File: src/rtl/fp2int_seq.sv
// Iterative FP (double, or single when P=1) to signed 32/64-bit integer converter with valid/ready handshakes.
// Optional build macro FP2INT_UNSIGNED_EN adds the is_unsigned port and unsigned result ranges.
module fp2int_seq #(
    parameter int SHIFT_STEP = 8
) (
    input  logic        clk,
    input  logic        reset_n,
    input  logic        flush,
    input  logic        in_valid,
    output logic        in_ready,
    input  logic [63:0] op,
    input  logic        P,
    input  logic [2:0]  rm,
    input  logic        to_long,
`ifdef FP2INT_UNSIGNED_EN
    input  logic        is_unsigned,
`endif
    output logic        out_valid,
    input  logic        out_ready,
    output logic [63:0] result,
    output logic [4:0]  Flags,
    output logic        Denorm
);

    typedef enum logic [2:0] {ST_IDLE, ST_UNPACK, ST_SHIFT, ST_ROUND, ST_DONE} state_t;

    localparam logic [6:0] STEP_W = 7'(SHIFT_STEP);

    state_t      state_r, state_nxt_s;
    logic [63:0] op_r, mag_r, result_r;
    logic        p_r, long_r, sign_r, nan_r, ovf_r, den_r, g_r, s_r;
    logic [2:0]  rm_r;
    logic [6:0]  rem_r;
    logic [4:0]  flags_r;
    logic        denorm_r, in_ready_r, out_valid_r, uns_s;

    logic [10:0]  exp_raw_s;
    logic [11:0]  e_s;
    logic         frac_nz_s, exp_max_s, is_zero_s, is_ovf_s, sign_s;
    logic [6:0]   shamt_s, step_s, rem_nxt_s;
    logic [63:0]  mant_s;
    logic [127:0] wide_s;
    logic         inc_s, inv_s, inx_s;
    logic [64:0]  rnd_s, lim_s, ulim_s;
    logic [63:0]  max_s, min_s, val_s, res_s;

`ifdef FP2INT_UNSIGNED_EN
    logic uns_r;
    assign uns_s = uns_r;
`else
    assign uns_s = 1'b0;
`endif

    // Field extraction; single-precision exponents are rebiased onto the double scale.
    always_comb begin
        exp_raw_s = P ? 11'h000 : 11'h000;
        exp_raw_s = p_r ? {3'b000, op_r[30:23]} : op_r[62:52];
        frac_nz_s = p_r ? (|op_r[22:0]) : (|op_r[51:0]);
        exp_max_s = p_r ? (op_r[30:23] == 8'hFF) : (op_r[62:52] == 11'h7FF);
        e_s       = p_r ? (12'(op_r[30:23]) + 12'd896) : {1'b0, op_r[62:52]};
        sign_s    = p_r ? op_r[31] : op_r[63];
        mant_s    = p_r ? {1'b1, op_r[22:0], 40'd0} : {1'b1, op_r[51:0], 11'd0};
        is_zero_s = (exp_raw_s == 11'd0);
        is_ovf_s  = (e_s >= 12'd1087);
        shamt_s   = (e_s <= 12'd1021) ? 7'd65 : 7'(12'd1086 - e_s);
    end

    // One shifter step: the last bit out becomes G, everything below it folds into S.
    always_comb begin
        step_s    = (rem_r > STEP_W) ? STEP_W : rem_r;
        wide_s    = {mag_r, 64'd0} >> step_s;
        rem_nxt_s = rem_r - step_s;
    end

    // Rounding increment, range check and saturation of the final integer.
    always_comb begin
        case (rm_r)
            3'b001:  inc_s = 1'b0;
            3'b010:  inc_s = sign_r & (g_r | s_r);
            3'b011:  inc_s = ~sign_r & (g_r | s_r);
            3'b100:  inc_s = g_r;
            default: inc_s = g_r & (s_r | mag_r[0]);
        endcase
        rnd_s  = {1'b0, mag_r} + 65'(inc_s);
        lim_s  = long_r ? 65'h0_7FFF_FFFF_FFFF_FFFF : 65'h0_0000_0000_7FFF_FFFF;
        ulim_s = long_r ? 65'h0_FFFF_FFFF_FFFF_FFFF : 65'h0_0000_0000_FFFF_FFFF;
        max_s  = long_r ? 64'h7FFF_FFFF_FFFF_FFFF : 64'h0000_0000_7FFF_FFFF;
        min_s  = long_r ? 64'h8000_0000_0000_0000 : 64'hFFFF_FFFF_8000_0000;
        val_s  = sign_r ? (64'd0 - rnd_s[63:0]) : rnd_s[63:0];
        inv_s  = 1'b1;
        inx_s  = 1'b0;
        res_s  = 64'd0;
        if (uns_s) begin
            if (nan_r) begin
                res_s = 64'hFFFF_FFFF_FFFF_FFFF;
            end else if (sign_r) begin
                inv_s = ovf_r | (rnd_s != 65'd0);
                inx_s = ~inv_s & (g_r | s_r);
            end else if (ovf_r || (rnd_s > ulim_s)) begin
                res_s = 64'hFFFF_FFFF_FFFF_FFFF;
            end else begin
                inv_s = 1'b0;
                inx_s = g_r | s_r;
                res_s = long_r ? rnd_s[63:0] : {{32{rnd_s[31]}}, rnd_s[31:0]};
            end
        end else begin
            if (nan_r) begin
                res_s = max_s;
            end else if (ovf_r || (rnd_s > (lim_s + 65'(sign_r)))) begin
                res_s = sign_r ? min_s : max_s;
            end else begin
                inv_s = 1'b0;
                inx_s = g_r | s_r;
                res_s = long_r ? val_s : {{32{val_s[31]}}, val_s[31:0]};
            end
        end
    end

    // Next-state decode; flush overrides every transition.
    always_comb begin
        state_nxt_s = state_r;
        case (state_r)
            ST_IDLE: begin
                if (in_valid) state_nxt_s = ST_UNPACK;
                else          state_nxt_s = ST_IDLE;
            end
            ST_UNPACK: begin
                if (is_zero_s || is_ovf_s || (shamt_s == 7'd0)) state_nxt_s = ST_ROUND;
                else                                             state_nxt_s = ST_SHIFT;
            end
            ST_SHIFT: begin
                if (rem_nxt_s == 7'd0) state_nxt_s = ST_ROUND;
                else                   state_nxt_s = ST_SHIFT;
            end
            ST_ROUND: state_nxt_s = ST_DONE;
            ST_DONE: begin
                if (out_ready) state_nxt_s = ST_IDLE;
                else           state_nxt_s = ST_DONE;
            end
            default: state_nxt_s = ST_IDLE;
        endcase
        if (flush) state_nxt_s = ST_IDLE;
        else       state_nxt_s = state_nxt_s;
    end

    // State register and registered handshake outputs.
    always_ff @(posedge clk or negedge reset_n) begin
        if (!reset_n) begin
            state_r     <= ST_IDLE;
            in_ready_r  <= 1'b1;
            out_valid_r <= 1'b0;
        end else begin
            state_r     <= state_nxt_s;
            in_ready_r  <= (state_nxt_s == ST_IDLE);
            out_valid_r <= (state_nxt_s == ST_DONE);
        end
    end

    // Operand capture, unpack/shift datapath and result registers.
    always_ff @(posedge clk or negedge reset_n) begin
        if (!reset_n) begin
            op_r <= 64'd0; p_r <= 1'b0; rm_r <= 3'd0; long_r <= 1'b0;
            mag_r <= 64'd0; g_r <= 1'b0; s_r <= 1'b0; rem_r <= 7'd0;
            sign_r <= 1'b0; nan_r <= 1'b0; ovf_r <= 1'b0; den_r <= 1'b0;
            result_r <= 64'd0; flags_r <= 5'd0; denorm_r <= 1'b0;
`ifdef FP2INT_UNSIGNED_EN
            uns_r <= 1'b0;
`endif
        end else if (state_r == ST_IDLE && in_valid) begin
            op_r <= op; p_r <= P; rm_r <= rm; long_r <= to_long;
`ifdef FP2INT_UNSIGNED_EN
            uns_r <= is_unsigned;
`endif
        end else if (state_r == ST_UNPACK) begin
            sign_r <= sign_s;
            nan_r  <= exp_max_s & frac_nz_s;
            ovf_r  <= is_ovf_s & ~is_zero_s;
            den_r  <= is_zero_s & frac_nz_s;
            mag_r  <= (is_zero_s || is_ovf_s) ? 64'd0 : mant_s;
            g_r    <= 1'b0;
            s_r    <= 1'b0;
            rem_r  <= shamt_s;
        end else if (state_r == ST_SHIFT) begin
            mag_r <= wide_s[127:64];
            g_r   <= wide_s[63];
            s_r   <= s_r | g_r | (|wide_s[62:0]);
            rem_r <= rem_nxt_s;
        end else if (state_r == ST_ROUND && !flush) begin
            result_r <= res_s;
            flags_r  <= {inv_s, 3'b000, inx_s};
            denorm_r <= den_r;
        end else begin
            mag_r <= mag_r;
        end
    end

    assign in_ready  = in_ready_r;
    assign out_valid = out_valid_r;
    assign result    = result_r;
    assign Flags     = flags_r;
    assign Denorm    = denorm_r;

endmodule

File: config.mk
export PLATFORM = asap7
export DESIGN_NAME = fp2int_seq
export DESIGN_NICKNAME = d
export VERILOG_FILES = /design/src/rtl/fp2int_seq.sv
export SDC_FILE = /design/constraint.sdc
export NUM_CORES = 1
export LEC_CHECK = 0
export BUFFER_PORTS_ARGS = -buffer_cell BUFx2_ASAP7_75t_R
export CAP_MARGIN = 0
export CORE_UTILIZATION = 60
export CORNER = TC
export DETAILED_ROUTE_END_ITERATION = 16
export HOLD_SLACK_MARGIN = 2.0
export PLACE_DENSITY = 0.87
export SLEW_MARGIN = 20
export SYNTH_ARGS = -nofsm -noshare
export SYNTH_HDL_FRONTEND = slang
export SYNTH_SLANG_ARGS = --single-unit
File: constraint.sdc
# times in ps, capacitances in fF
create_clock -name clk -period 870 [get_ports clk]
set_input_delay 0 -clock clk [delete_from_list [all_inputs] [get_ports clk]]
set_output_delay 0 -clock clk [all_outputs]
set_load 2 [all_outputs]
==> Word-level counts from Yosys, hierarchy flattened <==
Cells that the tools add are included.
{ "word_totals": {"register_bits": 218, "output_inout_bits": 72, "elab_cells": 108} }
{ "classes": {"add_sub_neg": 6, "magnitude_cmp": 4, "n_eq_ne": 11, "shift": 1, "n_mux": 36, "bitwise": 14, "n_reduce_logical": 18} }
{ "ops": {"columns": ["cell", "count"], "rows": [
  ["64-bit 2-to-1 mux", 8],
  ["63-bit 2-to-1 mux", 4],
  ["128-bit by 7-bit >> shifter with 128-bit output", 1],
  ["64-bit by 1-bit adder with 65-bit output", 1],
  ["65-bit by 64-bit greater-than comparator with 1-bit output", 1],
  ["63-bit by 1-bit adder with 64-bit output", 1],
  ["1-bit by 64-bit subtractor with 64-bit output (first input constant)", 1],
  ["63-bit OR reduction", 1],
  ["52-bit OR reduction", 1],
  ["7-bit 2-to-1 mux", 4],
  ["23-bit OR reduction", 1],
  ["11-bit 2-to-1 mux", 2],
  ["3-bit case mux with 5 select lines", 1],
  ["7-bit logical NOT", 2],
  ["1-bit 2-to-1 mux", 14],
  ["3-bit by 2-bit == test with 1-bit output (second input constant)", 4],
  ["8-bit by 10-bit adder with 11-bit output (second input constant)", 1],
  ["11-bit == test (second input constant)", 1],
  ["11-bit greater-or-equal comparator (second input constant)", 1],
  ["11-bit by 10-bit less-or-equal comparator with 1-bit output (second input constant)", 1],
  ["11-bit logical NOT", 1],
  ["3-bit == test (second input constant)", 3],
  ["8-bit == test (second input constant)", 1],
  ["7-bit by 4-bit greater-than comparator with 1-bit output (second input constant)", 1],
  ["other kinds (15)", 33]
]} }

==> Depth between registers and ports, before layout <==
Gate-level depths: netlist (run 1).
{ "logic_depth": {"word_depth": 10, "mapped_depth": 20, "ltp_nobuf": 15} }

==> Worst setup path before layout (run 1) <==
No wires, ideal clock.
{ "synth_path": {"path_kind": "register -> register", "startpoint": "register mag_r[25]", "endpoint": "register result_r[62], in the netlist result[62]", "setup_ps": 27.1, "t_arrival_ps": 663.2, "required_time_ps": 842.9, "path_slack_ps": 179.6, "path_stages_with_launch": 18, "period_less_slack_ps": 690.4, "cell_sequence": "DFFASRHQNx1 OR5x1 OR4x1 BUFx3 OR4x1 OR3x1 OR2x2 INVx1 FAx1 AO21x1 AOI211x1 AND4x1 AND4x1 AO21x2 AOI211x1 BUFx3 OA21x2 OAI22x1"} }
{ "synth_between": {"elab_chain_len": 6} }
{ "synth_rtl": {"columns": ["item", "line", "text"], "rows": [
  ["start, declared", "30", "logic [63:0] op_r, mag_r, result_r;"],
  ["start signal, assigned", "179", "mag_r <= (is_zero_s || is_ovf_s) ? 64'd0 : mant_s;"],
  ["start signal, assigned", "184", "mag_r <= wide_s[127:64];"],
  ["start signal, assigned", "193", "mag_r <= mag_r;"],
  ["64-bit by 1-bit adder with 65-bit output (*)", "84", "rnd_s = {1'b0, mag_r} + 65'(inc_s);"],
  ["1-bit by 64-bit subtractor with 64-bit output", "89", "val_s = sign_r ? (64'd0 - rnd_s[63:0]) : rnd_s[63:0];"],
  ["64-bit 2-to-1 mux", "89", null],
  ["64-bit 2-to-1 mux", "114", "res_s = long_r ? val_s : {{32{val_s[31]}}, val_s[31:0]};"],
  ["64-bit 2-to-1 mux (*)", "109", "end else if (ovf_r || (rnd_s > (lim_s + 65'(sign_r)))) begin"],
  ["64-bit 2-to-1 mux (*)", "107", "if (nan_r) begin"],
  ["end signal, assigned", "189", "result_r <= res_s;"],
  ["end, declared", "30", null]
]} }
Every way passes the cells marked *; elsewhere a longest branch is shown, timed or not.
A chain may end at the register's enable or synchronous reset.

==> Final worst setup path (run 1) <==
{ "layout_path": {"startpoint": "register mag_r[26]", "endpoint": "register result_r[22], in the netlist result[22]"} }
{ "layout_between": {"elab_chain_len": 5} }
{ "layout_rtl": {"columns": ["item", "line"], "rows": [
  ["64-bit by 1-bit adder with 65-bit output", "84"],
  ["65-bit by 64-bit greater-than comparator with 1-bit output", "109"],
  ["1-bit logical OR", "109"],
  ["64-bit 2-to-1 mux", "109"],
  ["64-bit 2-to-1 mux", "107"]
]} }
No other way between the ends.

==> reports/results.ini, run 1 <==
[clock_network]
numCtsBuffers=15
clk_path_buf_depth=3
cts_setup_buffers=0
clkSinkCount=217
clk_latency_ps=89
clk_pin_slew_worst_paths_ps=19
cts_root_buffer=BUFx8
cts_tree=done
htree_levels=1

[finish]
antennaDiodeCount=0
fin_nets=2924
area_growth_pct=14.9
drive_gt1_frac=0.366
fin_util=0.697

[run]
cap_violations=0

[route]
wirelength_mm=8.34
wl_per_cell_um=2.76
vias_per_cell=8.71
drt_iter0_drc=886
vias=26300
routed.top_layer=M7
drtAntennaViolNets=0
m3_length_mm=4.18
wl_m2_mm=2.34
m4WireLength_mm=1.39
firstDrtPassIters=4
drc=0

[synth]
synthArstFlopShare=1.00
yosysMostFrequentCell=AO21x1
synth.largest_area_cell=DFFASRHQNx1
synth-seq-area-share=0.289
netlist_area_sq_um=285
synth_seq_cells=217
synth_top_cell_area_share=0.289
yosysWarnings=1
synth_area_per_cell_sq_um=0.123
synth_cell_types=44
synthCells=2323
yosys-top-cells-area=DFFASRHQNx1 29%, AO21x1 8.8%, OR3x1 5.5%
synth.top_cells.by_count=287 x AO21x1, 217 x DFFASRHQNx1, 199 x BUFx2
synthFlopType=DFFASRHQNx1

[grt]
grt_overflow=0
grt_use_total=0.171
grt_max_degree=126
grt_pass1_wl_mm=12.5
grt_pass1_vias=22900

[die]
core_area_sq_um=470
die-area_sq_um=566
rows=80
die_h_um=23.8
start_util=0.606
die_x_um=23.8
num_io_pins=146

[timing]
hold_violations=0
max_freq_ghz=1.24
setup_violations=0
fin_ws_ps=66.1
finalHoldWorstSlack_ps=5.09
rsz0062_at_grt=no
worst_clock_skew_ps=9.88
worst_pin_slew_ps=254
layout_min_cycle_time_ps=804
relSlewSlack=0.207
fin_crit_sh=0.924
setup-tns-final_ps=0
slew_violations=0

[worst_setup_path]
crit_path_max_fanout=31
worstSetupPathType=flop to flop
start_kind=flop
critPathRequiredTime_ps=943
cp-end-kind=flop
arrival_ps=877

[power_and_ir_drop]
power_density_nw_per_um2=8430
p_total_w=0.00276
p_leak_nw=239
vdd_drop_max_mv=5.30

[status]
status=completed

[place]
dp_hpwl_mm=5.42
gp_congestion=0.625
io_buffers=142
dpl_worst_slack_ps=91.4

[hold_path]
worstHoldPathType=primary input to flop

==> layout by cell type (no fill, tap or decap), types with 6 or more instances in the layout <==
cell,n
OR3x1,179
XOR2x2,16
AO21x1,287
OA211x2,41
AND3x1,154
INVx1,147
AND2x2,146
XNOR2x2,70
OR2x2,73
OAI22x1,78
AO33x2,7
OA31x2,6
AOI21x1,52
BUFx2,466
AOI211x1,12
NAND2x1,107
OR5x1,13
BUFx3,26
OA21x2,137
DFFASRHQNx1,217
NOR2x1,107
AO32x1,18
AOI22x1,11
NOR3x1,17
AO221x1,10
AND4x1,57
AND5x1,17
OAI21x1,45
OR4x1,51
BUFx6f,8
TIEHIx1,217
BUFx16f,12
==> flip-flops by register name, indices dropped and copies added, names as in the netlist, 2 cells and up <==
| name | flops |
|---|---|
| Flags | 2 |
| mag_r | 64 |
| op_r | 64 |
| rem_r | 7 |
| result | 64 |
| rm_r | 3 |
| state_r | 2 |
==> cell families (layout without fill, tap and decap cells) <==
kind of cell,after synthesis,after routing,share of synthesized area
DFF,217,217,0.289
adders and majority gates,3,3,0.00164
buffers and inverters,358,674,0.0780
AOI/OAI and AO/OA,731,731,0.285
xor gates and xnor gates,86,86,0.0484
other,2,220,0.000307
and+or+nand+nor,926,926,0.298
==> through the flow <==
stage,cells,instance area [sq um]
floorplan,2541,295
global placement,2666,297
detailed placement,2666,297
CTS,3012,326
global route,3017,327
finish,3017,327
==> area by class of cell <==
type	instances	area, sq um
clock inverters	8	1.08
well taps	160	4.67
repair buffers	501	38.3
inverters	148	6.49
fillers	2050	143
multi-input cells	1746	180
tie cells	220	9.62
clock buffers	17	4.52
flip-flops and latches	217	82.3
==> repair_timing <==
action	in CTS	in global routing
hold buffers	321	3
setup endpoints to repair	0	0
hold endpoints to repair	209	4
==> final timing paths <==
| check | cells past startpoint | startpoint | to | slack, ps |
|---|---|---|---|---|
| min in group asynchronous | 7 | reset_n | ovf_r$_DFFE_PN0P_ | 11 |
| worst max register to register | 15 | mag_r[26]$_DFFE_PN0P_ | result[22]$_DFFE_PN0P_ | 66 |
| worst min register to register | 1 | result[43]$_DFFE_PN0P_ | result[43]$_DFFE_PN0P_ | 56 |
| worst max-delay path | 15 | mag_r[26]$_DFFE_PN0P_ | result[22]$_DFFE_PN0P_ | 66 |
| max in group asynchronous | 7 | reset_n | in_ready$_DFF_PN1_ | 746 |
| worst min-delay path | 6 | op[14] | op_r[14]$_DFFE_PN0P_ | 5 |
==> worst max-delay path, cell delays in order (launching register included) <==
cell and delay (ps):
DFFASRHQNx1 88, OR5x1 67, OR4x1 74, OR4x1 56, OR3x1 49, OR2x2 32
INVx1 15, FAx1 42, AO21x1 29, AOI211x1 34, AND4x1 46, AOI221x1 33
AO21x2 57, OR3x1 43, NAND2x2 77, OAI22x1 31
==> power by group <==
| group | switching (W) | total, W | internal, W |
|---|---|---|---|
| clock network | 0.000120 | 0.000235 | 0.000115 |
| logic | 0.000924 | 0.00183 | 0.000905 |
| registers | 0.000217 | 0.000695 | 0.000478 |
| total | 0.00126 | 0.00276 | 0.00150 |
==> metal layers <==
metal | up-vias | global-route usage
M1 | 9105 | -
M2 | 13700 | 0.373
M3 | 3098 | 0.360
M4 | 363 | 0.0477
M5 | 4 | 0.0550
M6 | 2 | 0
M7 | - | 0.000992
No activity file was read; power rests on OpenSTA's default activity.
==> run 2, diff against run 1 <==
--- a/config.mk
+++ b/config.mk
@@ -5,6 +5,7 @@
 export SDC_FILE = /design/constraint.sdc
 export NUM_CORES = 1
 export LEC_CHECK = 0
+export ABC_AREA = 1
 export BUFFER_PORTS_ARGS = -buffer_cell BUFx2_ASAP7_75t_R
 export CAP_MARGIN = 0
 export CORE_UTILIZATION = 60
==> run 2 against run 1 <==
Against the previous run: maximum frequency increased by 5.8%; highest routed layer unchanged; final cell count grew 17%; non-clock buffer count rose by 30; sequential power fell by 3.9%; power increased by 14%; combinational power increased by 22%.
==> reports/results.ini, run 2 <==
[timing]
relSlewSlack=0.210
max_freq_ghz=1.32
layout_min_cycle_time_ps=760
setup-tns-final_ps=0
fin_ws_ps=110
fin_crit_sh=0.874
worst_pin_slew_ps=253
rsz0062_at_grt=no
worst_clock_skew_ps=9.90
slew_violations=0
hold_violations=0
setup_violations=0
finalHoldWorstSlack_ps=1.37

[worst_setup_path]
crit_path_max_fanout=21
ff2ff_path_depth=25
crit_cells=25
slowest_delay_ps=87
regToRegStartpoint=rm_r[2]$_DFFE_PN0P_
cp_num_buf_inv=5
arrival_ps=826
critPathRequiredTime_ps=936
crit_path_frequent_cell=NOR2x1
timing.rr.end=result[55]$_DFFE_PN0P_
worstSetupPathType=flop to flop
start_kind=flop
cp-end-kind=flop
path_delay_family=simple AND/OR/NAND/NOR gates
slowest_stage=DFFASRHQNx1
crit_path_end=result[55]$_DFFE_PN0P_
reg2reg_slack_ps=110
crit_path_start=rm_r[2]$_DFFE_PN0P_

[die]
core_area_sq_um=529
num_io_pins=146
die-area_sq_um=631
die_h_um=25.1
die_x_um=25.1
start_util=0.606
rows=85

[finish]
stdcell_count=3540
fin_util=0.696
mostFrequentLayoutCells=501 x BUFx2, 389 x NOR2x1, 339 x INVx1
nFillCells=2477
antennaDiodeCount=0
area_growth_pct=14.7
drive_gt1_frac=0.303
layout_commonest_cell=BUFx2
fin_nets=3437

[power_and_ir_drop]
power.net_switching_w=0.00158
vdd_drop_max_mv=3.27
p_sw_frac=0.504
clockPowerShare=0.072
p_leak_nw=257
power_frac_seq=0.213
power_frac_comb=0.715
intPower_w=0.00155
power_density_nw_per_um2=8520

[status]
status=completed

[synth]
synth_seq_cells=217
synth.largest_area_cell=DFFASRHQNx1
synthArstFlopShare=1.00
synthFlopType=DFFASRHQNx1
yosys-top-cells-area=DFFASRHQNx1 26%, NOR2x1 11%, AO21x1 8.0%
synth_top_cell_area_share=0.256
yosysMostFrequentCell=NOR2x1
synth.top_cells.by_count=389 x NOR2x1, 346 x INVx1, 295 x AO21x1
synth_area_per_cell_sq_um=0.116
synth_cell_types=41
synth-seq-area-share=0.256
yosysWarnings=1
netlist_area_sq_um=321
synthCells=2765

[clock_network]
clk_latency_ps=89
clkSinkCount=217
cts_tree=done
cts_root_buffer=BUFx8
clk_pin_slew_worst_paths_ps=17
htree_levels=1
clk_path_buf_depth=3
numCtsBuffers=14

[place]
dp_hpwl_mm=5.80
dpl_worst_slack_ps=120
dpl.cell_count=3155
gp_congestion=0.646
io_buffers=142

[run]
cap_violations=0

[grt]
grt_use_total=0.152
top_usage_layer=M2
grt_max_degree=131
m2_usage=0.343
grt_pass1_wl_mm=12.7
grt_pass1_vias=24600
grtUsagem3=0.330
globalRoutem4Util=0.0320
grt_overflow=0

[route]
vias=27100
firstDrtPassIters=4
drc=0
wl_per_cell_um=2.35
wirelength_mm=8.32
vias_per_cell=7.64
drt_iter0_drc=560
drtAntennaViolNets=0

[hold_path]
worstHoldPathType=primary input to asynchronous set/reset pin

[run 2: cell type report]
type                            instances  area (sq um)  area share
Timing Repair Buffer                  531          40.6       0.110
Tap cell                              170          4.96      0.0135
Inverter                              350          15.5      0.0421
Sequential cell                       217          82.3       0.223
Clock inverter                          5         0.758     0.00206
Multi-Input combinational cell       2028           210       0.570
Tie cell                              220          9.62      0.0261
Clock buffer                           19          4.62      0.0126
[run 2: repair_timing]
action,4_1_cts,5_1_grt
setup buffers,0,0
hold endpoints to repair,161,5
hold buffers,356,2
[run 2: worst min path at each step]
stage	start	endpoint	slack, ps	cells after the start
final	reset_n	mag_r[27]$_DFFE_PN0P_	1	7
after floorplan	reset_n	in_ready$_DFF_PN1_	-27	0
after detailed placement	reset_n	result[10]$_DFFE_PN0P_	15	1
after CTS	in_valid	long_r$_DFFE_PN0P_	4	4
after global placement	reset_n	result[10]$_DFFE_PN0P_	15	1
after global routing	reset_n	mag_r[27]$_DFFE_PN0P_	5	7
[run 2: metal layers]
metal  wire (um)  up-vias
M5           282        8
M7             8        -
M3          4300     2314
M6             7        4
M2          2660    14500
M4          1060      233
M1             -    10000
[run 2: tightest hold or removal path, stage by stage]
cell    delay (ps)
BUFx2           13
BUFx2           16
BUFx2           16
BUFx2           16
BUFx2           17
BUFx6f          16
BUFx3           25
[run 2: power by group through the flow]
stage	Clock (W)	Sequential, W	Combinational, W
after detailed placement	0	0.000665	0.00214
after global routing	0.000233	0.000673	0.00232
after CTS	0.000224	0.000659	0.00220
final	0.000226	0.000668	0.00224
after global placement	0	0.000661	0.00211
after floorplan	0	0.000600	0.00195
[run 2: stage by stage]
step	power, W	instance area (sq um)
floorplan	0.00255	330
global placement	0.00277	335
detailed placement	0.00280	335
CTS	0.00308	367
global route	0.00323	368
finish	0.00314	368
[run 2: cell families after synthesis]
| group | Yosys count | share of synthesized area |
|---|---|---|
| buf+inv | 518 | 0.0897 |
| other cells | 2 | 0.000273 |
| flops | 217 | 0.256 |
| xor+xnor | 88 | 0.0440 |
| fa+ha+maj | 1 | 0.000636 |
| simple gates | 1090 | 0.329 |
| compound gates | 849 | 0.280 |
